$ cat config.mk
export PLATFORM = asap7
export DESIGN_NAME = alu_pipe_flat
export DESIGN_NICKNAME = d
export VERILOG_FILES = /design/src/rtl/alu_pipe_if.sv /design/src/rtl/alu_pipe.sv /design/src/flat_wrapper.sv
export SDC_FILE = /design/constraint.sdc
export NUM_CORES = 1
export LEC_CHECK = 0
export BUFFER_PORTS_ARGS = -buffer_cell BUFx2_ASAP7_75t_R
export CAP_MARGIN = 20
export CORE_ASPECT_RATIO = 1.1
export CORE_MARGIN = 1
export CORE_UTILIZATION = 43
export CORNER = WC
export DETAILED_ROUTE_END_ITERATION = 12
export HOLD_SLACK_MARGIN = 5.0
export PLACE_DENSITY = 0.61
export SYNTH_ARGS = -nofsm -noshare
export SYNTH_HDL_FRONTEND = slang
export SYNTH_SLANG_ARGS = --single-unit
$ cat constraint.sdc
# times in ps, capacitances in fF
create_clock -name clk -period 1270 [get_ports clk]
set_input_delay 127 -clock clk [delete_from_list [all_inputs] [get_ports clk]]
set_output_delay 127 -clock clk [all_outputs]
set_load 2 [all_outputs]
$ cat src/rtl/alu_pipe_if.sv
// Request/response bundle for alu_pipe: issue side (in_*), result side (out_*),
// per-result flags and the architectural carry flag.
interface alu_pipe_if #(
    parameter int WIDTH = 16,
    parameter int TAG_W = 4
);
    logic             in_valid;
    logic             in_ready;
    logic [3:0]       sel;
    logic [WIDTH-1:0] op1;
    logic [WIDTH-1:0] op2;
    logic [TAG_W-1:0] tag_in;
    logic             out_valid;
    logic             out_ready;
    logic [WIDTH-1:0] result;
    logic [TAG_W-1:0] tag_out;
    logic             carry_out;
    logic             zero;
    logic             neg;
    logic             overflow;
    logic             parity;
    logic             c_flag;

    modport master (
        output in_valid, sel, op1, op2, tag_in, out_ready,
        input  in_ready, out_valid, result, tag_out,
        input  carry_out, zero, neg, overflow, parity, c_flag
    );

    modport slave (
        input  in_valid, sel, op1, op2, tag_in, out_ready,
        output in_ready, out_valid, result, tag_out,
        output carry_out, zero, neg, overflow, parity, c_flag
    );
endinterface

$ cat src/rtl/alu_pipe.sv
// Registered ALU with valid/ready handshake, persistent carry flag for
// multi-word arithmetic and variable-amount barrel shifts.
module alu_pipe #(
    parameter int WIDTH = 16,
    parameter int TAG_W = 4
) (
    input logic       clk,
    input logic       rst,
    alu_pipe_if.slave bus
);
    localparam int SHW = $clog2(WIDTH);
    localparam int MSB = WIDTH - 1;

    typedef enum logic [3:0] {
        OP_ADD, OP_ADC, OP_SUB, OP_SBC, OP_NEG, OP_INC, OP_DEC, OP_PASS,
        OP_AND, OP_OR,  OP_XOR, OP_NOT, OP_ASL, OP_ASR, OP_LSL, OP_LSR
    } op_e;

    op_e                     op;
    logic                    accept;
    logic                    c_flag;
    logic [WIDTH-1:0]        x;
    logic [WIDTH-1:0]        y;
    logic                    cin;
    logic                    is_sub;
    logic [WIDTH:0]          arith;
    logic                    arith_ov;
    logic [SHW-1:0]          amt;
    logic [WIDTH:0]          shl_ext;
    logic [WIDTH:0]          shr_ext;
    logic signed [WIDTH:0]   asr_ext;
    logic [WIDTH-1:0]        nxt_result;
    logic                    nxt_carry;
    logic                    nxt_ov;
    logic                    upd_c;

    assign op           = op_e'(bus.sel);
    assign bus.in_ready = !bus.out_valid || bus.out_ready;
    assign accept       = bus.in_valid && bus.in_ready;
    assign bus.c_flag   = c_flag;

    // All add/sub flavours share one WIDTH+1 adder; NEG is 0-op1, INC/DEC use 1.
    always_comb begin
        x      = bus.op1;
        y      = bus.op2;
        cin    = 1'b0;
        is_sub = 1'b0;
        case (op)
            OP_ADC:  cin = c_flag;
            OP_SUB:  is_sub = 1'b1;
            OP_SBC:  begin is_sub = 1'b1; cin = c_flag; end
            OP_NEG:  begin is_sub = 1'b1; x = '0; y = bus.op1; end
            OP_INC:  y = WIDTH'(1);
            OP_DEC:  begin is_sub = 1'b1; y = WIDTH'(1); end
            default: ;
        endcase
    end

    assign arith = is_sub ? ({1'b0, x} - {1'b0, y} - {{WIDTH{1'b0}}, cin})
                          : ({1'b0, x} + {1'b0, y} + {{WIDTH{1'b0}}, cin});
    assign arith_ov = (is_sub ? (x[MSB] != y[MSB]) : (x[MSB] == y[MSB]))
                      && (arith[MSB] != x[MSB]);

    // The extra bit on each shifter catches the last bit shifted out (0 when amt=0).
    assign amt     = bus.op2[SHW-1:0];
    assign shl_ext = {1'b0, bus.op1} << amt;
    assign shr_ext = {bus.op1, 1'b0} >> amt;
    assign asr_ext = $signed({bus.op1, 1'b0}) >>> amt;

    always_comb begin
        nxt_result = bus.op1;
        nxt_carry  = 1'b0;
        nxt_ov     = 1'b0;
        upd_c      = 1'b1;
        case (op)
            OP_ADD, OP_ADC, OP_SUB, OP_SBC, OP_NEG, OP_INC, OP_DEC: begin
                nxt_result = arith[WIDTH-1:0];
                nxt_carry  = arith[WIDTH];
                nxt_ov     = arith_ov;
            end
            OP_PASS: upd_c = 1'b0;
            OP_AND:  begin nxt_result = bus.op1 & bus.op2; upd_c = 1'b0; end
            OP_OR:   begin nxt_result = bus.op1 | bus.op2; upd_c = 1'b0; end
            OP_XOR:  begin nxt_result = bus.op1 ^ bus.op2; upd_c = 1'b0; end
            OP_NOT:  begin nxt_result = ~bus.op1;          upd_c = 1'b0; end
            OP_ASL, OP_LSL: begin
                nxt_result = shl_ext[WIDTH-1:0];
                nxt_carry  = shl_ext[WIDTH];
                nxt_ov     = (op == OP_ASL) && (shl_ext[MSB] != bus.op1[MSB]);
            end
            OP_ASR: begin
                nxt_result = asr_ext[WIDTH:1];
                nxt_carry  = asr_ext[0];
            end
            OP_LSR: begin
                nxt_result = shr_ext[WIDTH:1];
                nxt_carry  = shr_ext[0];
            end
            default: ;
        endcase
    end

    // Single output register: loads on accept, empties on a drain with no new op.
    always_ff @(posedge clk) begin
        if (rst) begin
            bus.out_valid <= 1'b0;
            bus.result    <= '0;
            bus.tag_out   <= '0;
            bus.carry_out <= 1'b0;
            bus.zero      <= 1'b0;
            bus.neg       <= 1'b0;
            bus.overflow  <= 1'b0;
            bus.parity    <= 1'b0;
        end else if (accept) begin
            bus.out_valid <= 1'b1;
            bus.result    <= nxt_result;
            bus.tag_out   <= bus.tag_in;
            bus.carry_out <= nxt_carry;
            bus.zero      <= (nxt_result == '0);
            bus.neg       <= nxt_result[MSB];
            bus.overflow  <= nxt_ov;
            bus.parity    <= ~^nxt_result;
        end else if (bus.out_ready) begin
            bus.out_valid <= 1'b0;
        end
    end

    always_ff @(posedge clk) begin
        if (rst) begin
            c_flag <= 1'b0;
        end else if (accept && upd_c) begin
            c_flag <= nxt_carry;
        end
    end
endmodule

$ cat src/flat_wrapper.sv
// flat-port wrapper written by rule: the top's interface ports become plain ports
module alu_pipe_flat 
#(
    parameter int WIDTH = 16,
    parameter int TAG_W = 4
)
  (clk, rst, bus_in_valid, bus_sel, bus_op1, bus_op2, bus_tag_in, bus_out_ready, bus_in_ready, bus_out_valid, bus_result, bus_tag_out, bus_carry_out, bus_zero, bus_neg, bus_overflow, bus_parity, bus_c_flag);
  alu_pipe_if #(.WIDTH(WIDTH), .TAG_W(TAG_W)) bus_i ();
  input logic clk;
  input logic rst;
  input wire logic [$bits(bus_i.in_valid)-1:0] bus_in_valid;
  input wire logic [$bits(bus_i.sel)-1:0] bus_sel;
  input wire logic [$bits(bus_i.op1)-1:0] bus_op1;
  input wire logic [$bits(bus_i.op2)-1:0] bus_op2;
  input wire logic [$bits(bus_i.tag_in)-1:0] bus_tag_in;
  input wire logic [$bits(bus_i.out_ready)-1:0] bus_out_ready;
  output wire logic [$bits(bus_i.in_ready)-1:0] bus_in_ready;
  output wire logic [$bits(bus_i.out_valid)-1:0] bus_out_valid;
  output wire logic [$bits(bus_i.result)-1:0] bus_result;
  output wire logic [$bits(bus_i.tag_out)-1:0] bus_tag_out;
  output wire logic [$bits(bus_i.carry_out)-1:0] bus_carry_out;
  output wire logic [$bits(bus_i.zero)-1:0] bus_zero;
  output wire logic [$bits(bus_i.neg)-1:0] bus_neg;
  output wire logic [$bits(bus_i.overflow)-1:0] bus_overflow;
  output wire logic [$bits(bus_i.parity)-1:0] bus_parity;
  output wire logic [$bits(bus_i.c_flag)-1:0] bus_c_flag;
  assign bus_i.in_valid = bus_in_valid;
  assign bus_i.sel = bus_sel;
  assign bus_i.op1 = bus_op1;
  assign bus_i.op2 = bus_op2;
  assign bus_i.tag_in = bus_tag_in;
  assign bus_i.out_ready = bus_out_ready;
  assign bus_in_ready = bus_i.in_ready;
  assign bus_out_valid = bus_i.out_valid;
  assign bus_result = bus_i.result;
  assign bus_tag_out = bus_i.tag_out;
  assign bus_carry_out = bus_i.carry_out;
  assign bus_zero = bus_i.zero;
  assign bus_neg = bus_i.neg;
  assign bus_overflow = bus_i.overflow;
  assign bus_parity = bus_i.parity;
  assign bus_c_flag = bus_i.c_flag;
  alu_pipe #(.WIDTH(WIDTH), .TAG_W(TAG_W)) u_core (.clk(clk), .rst(rst), .bus(bus_i));
endmodule
Yosys cells after proc, flatten, opt, wreduce, memory -nomap -nowiden. Cells that the tools add are included.

Mux-type cells: 12. Shifts and indexed selects: 3. Equality and inequality tests: 19. Reductions and logical operators: 16. Bitwise operators: 4. Add/sub/neg operators: 4.

Operators by type and width (count): $pmux W16 S8 (1); $eq A4 B4 Y1 const B (8); $pmux W16 S2 (1); $add A16 B16 Y17 (1); $add A17 B1 Y17 (1); $mux W17 (1); $shl A16 B4 Y17 (1); $shr A17 B4 Y17 (1); $sshr A17 B4 Y17 (1); $sub A16 B16 Y17 (1); $sub A17 B1 Y17 (1); $and A16 B16 Y16 (1); $eq A4 B3 Y1 const B (4); $logic_not A16 Y1 (1); $mux W16 (1); $not A16 Y16 (1); $or A16 B16 Y16 (1); $reduce_xnor A16 Y1 (1); $xor A16 B16 Y16 (1); $eq A4 B2 Y1 const B (2); $reduce_or A7 Y1 (1); $mux W1 (6); $reduce_or A2 Y1 (3); $reduce_or A5 Y1 (1); 11 further kinds (16).

Bits in registers: 27. Word-level logic and storage cells: 67. Bits of input ports: 44. Output and inout bits: 28.

Depth between registers and ports, before layout. Gate-level depths: netlist of run 1.

Depth in word-level cells: 9. Mapped depth: 23. Mapped depth without buffers: 20.

Worst setup path before layout of run 1. OpenSTA, ideal clock, no wires.

Path type: input-to-reg. Start point: input bus_sel[3]. End point: register, netlist name u_core.bus.parity. Slack: 223.7 ps. Stages on the path: 22. Path buffers: 3. Arrival time: 1016.3 ps. Data required time: 1240.0 ps. Path through: BUFx3 > BUFx2 > OR3x1 > BUFx2 > AO22x1 > INVx1 > FAx1 > INVx1 > MAJx2 > AO221x1 > OA211x2 > OA33x2 > AND2x2 > XOR2x2 > XNOR2x1 > XNOR2x1 > XNOR2x1 > XNOR2x1 > XNOR2x2 > XNOR2x1 > XNOR2x1 > AOI21x1.

Word-level cells in the longest chain between the ends: 8. Elaborated cells on any way between the ends: 31.

Ends and longest elaborated chain: start: declaration (line flat_wrapper.sv:12) `input wire logic [$bits(bus_i.sel)-1:0] bus_sel;`; $eq A4 B3 Y1 (line alu_pipe.sv:48, alu_pipe.sv:75); $reduce_or A2 Y1 (no source line); $pmux W16 S2 (line alu_pipe.sv:48) `case (op)`; $add A16 B16 Y17 / $sub A16 B16 Y17 (equally long branches) (line alu_pipe.sv:60, alu_pipe.sv:59); $add A17 B1 Y17 / $sub A17 B1 Y17 (equally long branches) (line alu_pipe.sv:60, alu_pipe.sv:59); $mux W17 (line alu_pipe.sv:59) `assign arith = is_sub ? ({1'b0, x} - {1'b0, y} - {{WIDTH{1'b0}}, cin})`; $pmux W16 S8 * (line alu_pipe.sv:75) `case (op)`; $reduce_xnor A16 Y1 * (line alu_pipe.sv:122) `bus.parity <= ~^nxt_result;`.

Every way passes the cells marked *; elsewhere a longest branch is shown, timed or not. A chain may end at the register's enable or synchronous reset.

Worst setup path after layout of run 1.
Start point: input bus_sel[2]. End point: register, netlist name u_core.bus.parity.

Word-level cells in the longest chain between the ends: 8. Elaborated cells on any way between the ends: 31.

Ends and longest elaborated chain (line): $eq A4 B3 Y1 (alu_pipe.sv:48, alu_pipe.sv:75); $reduce_or A2 Y1 (no source line); $pmux W16 S2 (alu_pipe.sv:48); $add A16 B16 Y17 / $sub A16 B16 Y17 (equally long branches) (alu_pipe.sv:60, alu_pipe.sv:59); $add A17 B1 Y17 / $sub A17 B1 Y17 (equally long branches) (alu_pipe.sv:60, alu_pipe.sv:59); $mux W17 (alu_pipe.sv:59); $pmux W16 S8 * (alu_pipe.sv:75); $reduce_xnor A16 Y1 * (alu_pipe.sv:122).

Marks and branches as above.

==> summary.md, run 1 <==
| Metric | Value |
|---|---|
| Normalized max-slew margin | 21.5% |
| Total number of nets in the final design | 965 |
| Number of buffers added on ports | 71 |
| Critical path launch point type | primary input |
| Maximum clock frequency | 946 MHz |
| Synth-to-Final Area Change | 2.29% |
| Routed wl M4 | 271 um |
| CTS sink cnt | 26 |
| Vertical die dimension | roughly 18 um |
| Wirelength, routed | 2.83 mm |
| Req. time, crit path | ~1300 ps |
| Outcome | finished clean |
| Type of the most critical hold path | primary input to register |
| Standard cell core area | around 230 um2 |
| Primary flip-flop cell chosen by synthesis mapping | DFFHQNx1_ASAP7_75t_R |
| Cells resized by post-CTS repair | 0 |
| Number of nets produced by synthesis | between 900 and 1000 |
| Commonest cells post-synth | BUFx2_ASAP7_75t_R (93), INVx1_ASAP7_75t_R (85), AO21x1_ASAP7_75t_R (83) |
| Number of buffers added by the clock tree synthesis step | 3 |
| Number of H-tree levels | 1 |
| Final Wtd Congestion | 0.633 |
| Vias/cell | 8.39 |
| MaxCap Viol Count | 0 |
| Ys async rst share | 0% |
| Clock latency of the later-clocked register in the worst-skew pair | approximately 80 ps |
| Cell Rows | slightly below 60 |
| Buffers & Inverters on Critical Path | 3 |
| Detailed-router iteration count before antenna repair | 4 |
| Critical path class | primary input to register |
| Pwr/cell area | between 1000 and 1500 nW/um2 |
| Fraction of the cycle the final worst path needs | 83.2% |
| Count of endpoints failing setup in the final report | 0 |
| Starting density of the core | 44.1% |
| Mean routed wirelength per cell | ~2.7 um |
| Synth area leaders | OA211x2_ASAP7_75t_R (8.6%), DFFHQNx1_ASAP7_75t_R (7.6%), AO21x1_ASAP7_75t_R (7.3%) |
| Pre-CTS setup slack | 143 ps |
| CP endpoint kind | register |
| Width of the die | approximately 17 um |
| GRT overflow | 0 |
| Slew at the pin closest to its max-slew limit | ~250 ps |
| Cell-by-cell listing of the critical path | BUFx2, INVx2, OR3x1, AO22x1, FAx1, FAx1, INVx1, OA211x2, AO221x1, NAND2x1, AO221x1, AO21x1, OA22x2, AO22x2, XNOR2x1, XNOR2x1, XNOR2x1, XNOR2x1, XNOR2x1, AOI21x1 |
| Maximum vdd drop | 0.631 mV |
| Crit-path most repeated cell | XNOR2x1_ASAP7_75t_R |
| Number of warning messages in the yosys log | 1 |
| M2 routed wirelength after detailed routing | roughly 1.1 mm |
| Worst Setup Slack, final | approximately 210 ps |
| Number of antenna diodes | 0 |
| Sum of net half-perimeters after detailed placement | 2.23 mm |
| Number of global-route vias before repair | 7363 |
| RSZ-0062 raised after global routing | false |
| Final number of max-transition violations | 0 |
| Post-Synthesis Cell Area | ~100 um2 |
| Top-count cell post-synth | BUFx2_ASAP7_75t_R |
| # IOs | 72 |
| Proportion of netlist area held by the largest area contributor | approximately 8.6% |
| Post-synthesis cell type with the largest combined area | OA211x2_ASAP7_75t_R |
| Total via count after detailed routing | around 8700 |
| Highest net fanout along the worst path | 22 |
| Number of DRC markers in iteration 0 | around 270 |
| Residual antenna-violating net count after detailed routing | 0 |
| Sequential cell area fraction in the yosys report | under 10% |
| Hold bufs inserted after CTS | 0 |
| Leak | approximately 1100 nW |
| CTS tree | done |
| Clk Tree Root Cell | BUFx4_ASAP7_75t_R |
| Total Die Area | slightly below 300 um2 |
| Buffers from clock root to sink, at most | 2 |
| Data arrival, critical path | roughly 1100 ps |
| Minimum period implied by the final worst setup slack | roughly 1100 ps |
| Routed length on M3 | ~1.4 mm |
| Cell count after synthesis | around 930 |
| Hold Violations, Final | 0 |
| GRT Resource Usage Total | between 10 and 15% |
| Delay-heaviest family, CP | compound AO/OA/AOI/OAI gates |
| Fin Setup TNS | 0 ps |
| Setup slack of the most critical reg-to-reg path | ~360 ps |
| Fraction of final layout cells sized beyond drive strength 1 | approximately 45% |
| Largest net degree at the start of global routing | 57 |
| Crit-path slowest cell | INVx2_ASAP7_75t_R |
| Worst-path clk slew | 44 ps |
| Syn avg cell area | about 0.11 um2 |
| Wire length of the first global-routing pass | 4.18 mm |
| Clk_skew | around 6 ps |
| Slowest cell delay on critical path | ~88 ps |
| Synth unique cells | between 40 and 50 |
| Number of storage elements in the synthesis netlist | 26 |
| Number of buffers inserted by post-CTS setup repair | 0 |
| Number of DRC violations after detailed routing | 0 |
-- cell families after synthesis --
| logic type | after synthesis | share of synthesized area, % |
|---|---|---|
| AND/OR/NAND/NOR | 285 | 26.1 |
| buffers and inverters | 186 | 11.6 |
| AO/OA/AOI/OAI | 341 | 40.8 |
| XOR/XNOR | 64 | 10.5 |
| flip-flops | 26 | 7.58 |
| adder cells (fa/ha/maj) | 24 | 3.37 |
-- registers in the layout (all words and copies together) (netlist names) --
name / count
u_core.bus.zero: 1
u_core.bus.parity: 1
u_core.bus.neg: 1
u_core.bus.result: 15
u_core.bus.tag_out: 4
u_core.bus.overflow: 1
u_core.bus.carry_out: 1
u_core.bus.c_flag: 1
u_core.bus.out_valid: 1
-- cell type report --
| type | instances | area [um2] |
|---|---|---|
| clock inverters | 1 | 0.0729 |
| fillers | 1283 | 124 |
| repair buffers | 87 | 6.39 |
| multi-input cells | 714 | 80.8 |
| flip-flops and latches | 26 | 7.58 |
| well taps | 116 | 3.38 |
| inverters | 86 | 3.78 |
| clock buffers | 3 | 0.306 |
-- per-layer routing --
metal	share of wire [%]	vias to the layer above	GRT usage, %
M7	0	-	0
M6	0	0	0
M5	2.4	0	1.69
M4	9.6	58	1.81
M3	50	571	23.3
M2	38	4783	26.0
M1	-	3254	-
-- layout by cell type, fill, tap and decap left out, drive strengths merged, types with 12 or more instances in the layout --
cell type and count:
MAJ 21, OA31 14, OA21 50, AND4 21
AOI211 15, NAND2 59, NOR2 32, AND3 23
INV 87, BUF 90, XNOR2 55, AO221 15
OAI21 20, OR2 37, AO22 12, OR3 35
AO21 83, AND2 55, OA211 74, DFFHQN 26
AOI21 23
-- final timing paths --
kind | startpoint | endpoint | cells past startpoint
max | bus_sel[2] | u_core.bus.parity | 20
min | rst | u_core.bus.out_valid | 2
max reg2reg | u_core.bus.c_flag | u_core.bus.parity | 17
min reg2reg | u_core.bus.zero | u_core.bus.zero | 2
-- metrics by stage --
stage,hold slack [ps],total power [W],instances,utilization [%],area [um2]
floorplan,94.5,0.000117,926,-,100
global placement,98.2,0.000128,1029,45.0,102
detailed placement,97.3,0.000128,1029,45.0,102
CTS,79.3,0.000137,1033,45.1,102
global route,80.0,0.000142,1033,45.1,102
finish,77.3,0.000137,1033,45.1,102
-- where the power goes --
| part | internal, W | switching (W) | total, W |
|---|---|---|---|
| Combinational | 0.0000520 | 0.0000523 | 0.000105 |
| Clock | 0.00000363 | 0.00000588 | 0.00000952 |
| Sequential | 0.0000218 | 0.000000710 | 0.0000226 |
Note: power is estimated with default switching activity, not from simulation.
==> inputs of run 2 (changes only) <==
PLACE_DENSITY = 0.63   (was 0.61)
clock period = 934 ps   (was 1270 ps; I/O delays follow)
==> summary.md, run 2 (synthesis results as in run 1) <==
| Metric | Value |
|---|---|
| Flip-flop count of the largest register after layout | 15 (unchanged) |
| Number of global-route vias before repair | 7858 (+6.7%) |
| Wire length of the first global-routing pass | 4.20 mm (+0.53%) |
| Vias/cell | 8.01 (-4.5%) |
| Final number of max-transition violations | 0 (unchanged) |
| R2r endpoint | u_core.bus.parity |
| Count of endpoints failing setup in the final report | 0 (unchanged) |
| RSZ-0062 raised after global routing | false |
| # IOs | 72 (unchanged) |
| Slowest cell delay on critical path | 59 ps (-30 ps) |
| Leading cell type in the layout, fill and taps excluded | BUFx2_ASAP7_75t_R |
| Wirelength, routed | 2.77 mm (-2.1%) |
| Mean routed wirelength per cell | 2.47 um (-9.8%) |
| Worst-path clk slew | 40 ps (-4 ps) |
| Buffers from clock root to sink, at most | 2 (unchanged) |
| Outcome | finished clean |
| Fraction of final layout cells sized beyond drive strength 1 | 50.0% (+5.1 points) |
| Width of the die | 16.5 um (unchanged) |
| Standard cell core area | 227 um2 (unchanged) |
| Worst-case hold slack | 43.0 ps (-34.3 ps) |
| Crit-path slowest cell | XNOR2x2_ASAP7_75t_R |
| Vertical die dimension | 18.0 um (unchanged) |
| Largest net degree at the start of global routing | 33 (-42%) |
| Number of instances on the worst hold path | 2 (unchanged) |
| Registers with the highest flip-flop counts | u_core.bus.result x15, u_core.bus.tag_out x4 |
| MaxCap Viol Count | 0 (unchanged) |
| Type of the most critical hold path | primary input to register |
| Maximum clock frequency | 1140 MHz |
| Register name with the most flops | u_core.bus.result |
| Number of H-tree levels | 1 (unchanged) |
| End point of the most critical hold path | u_core.bus.out_valid |
| Crit-path most repeated cell | XNOR2x1_ASAP7_75t_R |
| Setup slack of the most critical reg-to-reg path | 62 ps (-303 ps) |
| Req. time, crit path | 990 ps (-337 ps) |
| Number of cells on the worst reg-to-reg path | 18 (+1) |
| Total via count after detailed routing | 8977 (+3.6%) |
| Starting density of the core | 44.1% (unchanged) |
| Critical path class | primary input to register |
| Final Wtd Congestion | 0.634 (+0.13%) |
| Clock latency of the later-clocked register in the worst-skew pair | 78 ps (about the same) |
| Total Die Area | 298 um2 (unchanged) |
| Delay-heaviest family, CP | XOR/XNOR gates |
| Sum of net half-perimeters after detailed placement | 2.29 mm (+2.7%) |
| Routed length on M3 | 1.41 mm (-1.3%) |
| GRT overflow | 0 (unchanged) |
| Highest net fanout along the worst path | 7 (-68%) |
| Slew at the pin closest to its max-slew limit | 173 ps (-78.0 ps) |
| Number of DRC markers in iteration 0 | 232 (-13%) |
| Routed wl M4 | 243 um (-10%) |
| Cell Rows | 58 (unchanged) |
| Residual antenna-violating net count after detailed routing | 0 (unchanged) |
| Number of buffers inserted by post-CTS setup repair | 0 (unchanged) |
| GRT Resource Usage Total | 10.9% (-0.11 points) |
| Synth-to-Final Area Change | 9.26% |
| Startpoint of the lowest-slack register-to-register path | u_core.bus.c_flag |
| Pwr/cell area | 1790 nW/um2 (+33%) |
| Buffers & Inverters on Critical Path | 5 (+2) |
| Top Metal Used | M5 |
| Fin Setup TNS | 0 ps (unchanged) |
| CP endpoint kind | register |
| M2 routed wirelength after detailed routing | 1.04 mm (-1.6%) |
| Hold bufs inserted after CTS | 0 (unchanged) |
| Number of DRC violations after detailed routing | 0 (unchanged) |
| Hold Violations, Final | 0 (unchanged) |
| Number of buffers added by the clock tree synthesis step | 3 (unchanged) |
| Maximum vdd drop | 0.960 mV (+52%) |
| Fraction of the cycle the final worst path needs | 93.8% |
| Number of antenna diodes | 0 (unchanged) |
| Filler cell count in the final layout | 1277 (-0.47%) |
| Area occupied by multi-input gates | 80.8 um2 (about the same) |
| Origin of the worst min-delay path | rst |
| Cell-by-cell listing of the critical path | BUFx2, BUFx3, INVx1, OR4x1, INVx1, FAx1, INVx1, MAJx2, AO221x1, OA211x2, OA33x2, AND2x2, XOR2x2, XNOR2x1, XNOR2x1, XNOR2x1, XNOR2x1, XNOR2x2, XNOR2x1, XNOR2x1, AOI21x1 |
| Leak | 1180 nW (+11%) |
| Sequential cell area in the final layout | 7.58 um2 (unchanged) |
| Normalized max-slew margin | 45.8% (+24 points) |
| Most used cells in the layout excluding fill and tap cells | BUFx2_ASAP7_75t_R (160), INVx1_ASAP7_75t_R (84), AO21x1_ASAP7_75t_R (82) |
| Cells resized by post-CTS repair | 0 (unchanged) |
| Data arrival, critical path | 932 ps (-182 ps) |
| Number of buffers added on ports | 71 (unchanged) |
| Critical path launch point type | primary input |
| CTS sink cnt | 26 (unchanged) |
| Clk Tree Root Cell | BUFx4_ASAP7_75t_R |
| Total number of nets in the final design | 1053 (+9.1%) |
| Clk_skew | 4.33 ps (-1.52 ps) |
| CTS tree | done |
| Minimum period implied by the final worst setup slack | around 880 ps |
| Detailed-router iteration count before antenna repair | 6 (+2) |
-- run 2: cell count changes in the layout (fill, tap and decap cells not counted), sizes merged --
| cell | change |
|---|---|
| INV | -1 |
| BUF | +89 |
-- run 2: metrics by stage --
stage	worst slack, ps	power (W)	instance area [um2]	std cells	util (%)
2_1_floorplan	-48.4	0.000159	100	926	-
3_3_place_gp	-21.5	0.000181	109	1117	48.0
3_5_place_dp	-27.2	0.000182	109	1117	48.0
4_1_cts	58.0	0.000195	109	1121	48.2
5_1_grt	35.5	0.000202	109	1121	48.2
6_report	57.7	0.000195	109	1121	48.2
-- run 2: worst reg2reg max path, stage delays in order (launching register included) --
cell	delay, ps
DFFHQNx1_ASAP7_75t_R	105
OR4x1_ASAP7_75t_R	48
INVx1_ASAP7_75t_R	27
FAx1_ASAP7_75t_R	44
INVx1_ASAP7_75t_R	27
MAJx2_ASAP7_75t_R	53
AO221x1_ASAP7_75t_R	47
OA211x2_ASAP7_75t_R	55
OA33x2_ASAP7_75t_R	57
AND2x2_ASAP7_75t_R	36
XOR2x2_ASAP7_75t_R	52
XNOR2x1_ASAP7_75t_R	36
XNOR2x1_ASAP7_75t_R	40
XNOR2x1_ASAP7_75t_R	41
XNOR2x1_ASAP7_75t_R	37
XNOR2x2_ASAP7_75t_R	59
XNOR2x1_ASAP7_75t_R	34
XNOR2x1_ASAP7_75t_R	34
AOI21x1_ASAP7_75t_R	18
-- run 2: cell type report --
cell class	instances	share of cell area [%]
clock buffer	4	0.387
inverter	86	3.47
multi-input combinational	714	74.0
sequential	26	6.94
tap	116	3.10
timing repair buffer	175	12.1
-- run 2: metal layers --
layer  track usage, %  vias up
M7                  0        -
M6                  0        0
M5               2.00        0
M4               1.14       53
M3               23.9      569
M2               25.1     4923
M1                  -     3432
-- run 2: worst max-delay path by stage --
stage | cells past startpoint | startpoint | endpoint | slack (ps)
CTS | 21 | bus_sel[0] | u_core.bus.parity | 58
detailed placement | 21 | bus_sel[0] | u_core.bus.parity | -27
finish | 21 | bus_sel[0] | u_core.bus.parity | 58
global placement | 21 | bus_sel[0] | u_core.bus.parity | -22
global route | 21 | bus_sel[0] | u_core.bus.parity | 36
floorplan | 23 | bus_sel[0] | u_core.bus.parity | -48
-- run 2: power breakdown --
part           leakage (nW)  internal, W  switching [W]
sequential             72.9    0.0000297    0.000000944
clock                  6.84   0.00000608     0.00000763
combinational          1100    0.0000775      0.0000724
==> inputs of run 3 (changes only) <==
BUFFER_PORTS_ARGS = -buffer_cell BUFx3_ASAP7_75t_R   (was -buffer_cell BUFx2_ASAP7_75t_R)
CELL_PAD_IN_SITES_DETAIL_PLACEMENT = 1   (was default)
CELL_PAD_IN_SITES_GLOBAL_PLACEMENT = 1   (was default)
PLACE_DENSITY = 0.78   (was 0.63)
==> summary.md, run 3 (synthesis results as in run 1) <==
| Metric | Value |
|---|---|
| Residual antenna-violating net count after detailed routing | 0 (unchanged) |
| GRT Resource Usage Total | 11.4% (+0.58 points) |
| Total via count after detailed routing | 8972 (-0.056%) |
| Cells resized by post-CTS repair | 0 (unchanged) |
| Synth-to-Final Area Change | 8.33% |
| M2 routed wirelength after detailed routing | 1.06 mm (+1.9%) |
| Wire length of the first global-routing pass | 4.40 mm (+4.9%) |
| Share of total power in the clock network | 7.0% (about the same) |
| Mean routed wirelength per cell | 2.68 um (+8.6%) |
| RSZ-0062 raised after global routing | false |
| Share of total power in sequential cells | 15.7% (about the same) |
| Register name with the most flops | u_core.bus.result |
| Crit-path most repeated cell | XNOR2x1_ASAP7_75t_R |
| Starting density of the core | 44.1% (unchanged) |
| Number of H-tree levels | 1 (unchanged) |
| Data arrival, critical path | 940 ps (+8 ps) |
| Startpoint of the lowest-slack register-to-register path | u_core.bus.c_flag |
| Flip-flop count of the largest register after layout | 15 (unchanged) |
| Total Die Area | 298 um2 (unchanged) |
| Tot Pwr | 0.000196 W (+0.36%) |
| Maximum vdd drop | 1.10 mV (+14%) |
| Worst path depth | 18 (-14%) |
| Slew at the pin closest to its max-slew limit | 171 ps (-2.29 ps) |
| R2r endpoint | u_core.bus.parity |
| CP endpoint kind | register |
| Highest net fanout along the worst path | 4 (-3) |
| Number of antenna diodes | 0 (unchanged) |
| Buffers & Inverters on Critical Path | 2 (-3) |
| Number of buffers added by the clock tree synthesis step | 3 (unchanged) |
| Type of the most critical hold path | primary input to register |
| CP Capture Point | u_core.bus.parity |
| Total number of nets in the final design | 1026 (-2.6%) |
| Number of cells on the worst reg-to-reg path | 18 (unchanged) |
| Fraction of the cycle the final worst path needs | 94.2% (+0.39 points) |
| Number of DRC markers in iteration 0 | 259 (+12%) |
| Wirelength, routed | 2.93 mm (+6.0%) |
| Cell-by-cell listing of the critical path | OR4x1, INVx1, FAx1, INVx1, MAJx2, AO221x1, OA211x2, OA33x2, AND2x2, XOR2x2, XNOR2x1, XNOR2x1, XNOR2x1, XNOR2x1, XNOR2x2, XNOR2x1, XNOR2x1, AOI21x1 |
| Most used cells in the layout excluding fill and tap cells | INVx1_ASAP7_75t_R (84), AO21x1_ASAP7_75t_R (82), BUFx3_ASAP7_75t_R (76) |
| Core occupancy in the finished layout | 47.8% (-0.41 points) |
| Buffers from clock root to sink, at most | 2 (unchanged) |
| Count of endpoints failing setup in the final report | 0 (unchanged) |
| Outcome | finished clean |
| Normalized max-slew margin | 46.5% (+0.71 points) |
| Clk_skew | 4.90 ps (+0.576 ps) |
| Number of DRC violations after detailed routing | 0 (unchanged) |
| Req. time, crit path | 994 ps (+4 ps) |
| Internal | 0.000113 W (about the same) |
| CTS tree | done |
| MaxCap Viol Count | 0 (unchanged) |
| Proportion of total power due to net switching | 41.6% (+0.15 points) |
| Delay-heaviest family, CP | XOR/XNOR gates |
| Final number of max-transition violations | 0 (unchanged) |
| Hold bufs inserted after CTS | 0 (unchanged) |
| Largest net degree at the start of global routing | 57 (+73%) |
| Final Wtd Congestion | 0.622 (-1.9%) |
| Routed wl M4 | 283 um (+16%) |
| Minimum period implied by the final worst setup slack | 880 ps (+3.65 ps) |
| Slowest cell delay on critical path | 111 ps (+52 ps) |
| Critical Path Start | u_core.bus.c_flag |
| Pre-CTS setup slack | -12.1 ps (+15.1 ps) |
| Standard cell core area | 227 um2 (unchanged) |
| Hold Violations, Final | 0 (unchanged) |
| GRT overflow | 0 (unchanged) |
| Registers with the highest flip-flop counts | u_core.bus.result x15, u_core.bus.tag_out x4 |
| CTS sink cnt | 26 (unchanged) |
| Total net switching power | 0.0000816 W (+0.71%) |
| Crit-path slowest cell | DFFHQNx1_ASAP7_75t_R |
| # IOs | 72 (unchanged) |
| Number of buffers inserted by post-CTS setup repair | 0 (unchanged) |
| Clk Tree Root Cell | BUFx4_ASAP7_75t_R |
| Leak | 1190 nW (+0.93%) |
| Fraction of final layout cells sized beyond drive strength 1 | 48.7% (-1.4 points) |
| Setup slack of the most critical reg-to-reg path | 54 ps (-8 ps) |
| Routed length on M3 | 1.54 mm (+9.3%) |
| Worst Setup Slack, final | 54.1 ps (-3.65 ps) |
| Worst-path clk slew | 41 ps (about the same) |
| Detailed-router iteration count before antenna repair | 4 (-2) |
| Leading cell type in the layout, fill and taps excluded | INVx1_ASAP7_75t_R |
| Vias/cell | 8.20 (+2.4%) |
| Portion of total power attributed to combinational logic | 77.3% (about the same) |
| Vertical die dimension | 18.0 um (unchanged) |
| Number of instances on the worst hold path | 2 (unchanged) |
| Cell Rows | 58 (unchanged) |
| Maximum clock frequency | 1140 MHz (-0.42%) |
| Sum of net half-perimeters after detailed placement | 2.42 mm (+5.8%) |
| Width of the die | 16.5 um (unchanged) |
| Clock latency of the later-clocked register in the worst-skew pair | 78 ps (about the same) |
| Number of global-route vias before repair | 8091 (+3.0%) |
| Critical path class | register to register |
| Number of buffers added on ports | 71 (unchanged) |
| Pwr/cell area | 1810 nW/um2 (+1.2%) |
| Critical path launch point type | register |
[run 3: power by group through the flow]
stage	clock network (W)	logic, W	registers, W
2_1_floorplan	0	0.000127	0.0000316
3_3_place_gp	0	0.000150	0.0000318
3_5_place_dp	0	0.000151	0.0000318
4_1_cts	0.0000140	0.000151	0.0000308
5_1_grt	0.0000147	0.000157	0.0000309
6_report	0.0000137	0.000152	0.0000308
[run 3: worst register-to-register path: stages, from the launching register on]
cell and delay, ps:
DFFHQNx1_ASAP7_75t_R 111, OR4x1_ASAP7_75t_R 52, INVx1_ASAP7_75t_R 28, FAx1_ASAP7_75t_R 45
INVx1_ASAP7_75t_R 27, MAJx2_ASAP7_75t_R 53, AO221x1_ASAP7_75t_R 47, OA211x2_ASAP7_75t_R 55
OA33x2_ASAP7_75t_R 56, AND2x2_ASAP7_75t_R 36, XOR2x2_ASAP7_75t_R 52, XNOR2x1_ASAP7_75t_R 36
XNOR2x1_ASAP7_75t_R 39, XNOR2x1_ASAP7_75t_R 41, XNOR2x1_ASAP7_75t_R 39, XNOR2x2_ASAP7_75t_R 60
XNOR2x1_ASAP7_75t_R 34, XNOR2x1_ASAP7_75t_R 34, AOI21x1_ASAP7_75t_R 18
[run 3: area by class of cell]
class	instances	area, um2
Sequential cell	26	7.58
Timing Repair Buffer	148	12.3
Tap cell	116	3.38
Clock buffer	4	0.423
Multi-Input combinational cell	714	80.8
Fill cell	1689	118
Inverter	86	3.79
[run 3: how the worst min path moves through the flow]
stage | startpoint | endpoint
after floorplan | u_core.bus.zero | u_core.bus.zero
after global placement | u_core.bus.zero | u_core.bus.zero
after detailed placement | u_core.bus.parity | u_core.bus.parity
after CTS | rst | u_core.bus.out_valid
after global routing | rst | u_core.bus.out_valid
final | rst | u_core.bus.out_valid
[run 3: metrics by stage]
step	hold slack (ps)	setup TNS, ps	instance area, um2	instances
final	32.1	0	108	1094
after detailed placement	98.5	-12.1	108	1090
after floorplan	94.5	-72.0	100	926
after global routing	31.7	0	108	1094
after CTS	32.0	0	108	1094
after global placement	98.1	-7.82	108	1090
[run 3: per-layer routing]
layer / track usage [%] / share of wire, %
M2: 26.3 / 36
M3: 25.6 / 52
M4: 1.52 / 9.7
M5: 1.39 / 1.6
M6: 0 / 0
M7: 0 / 0
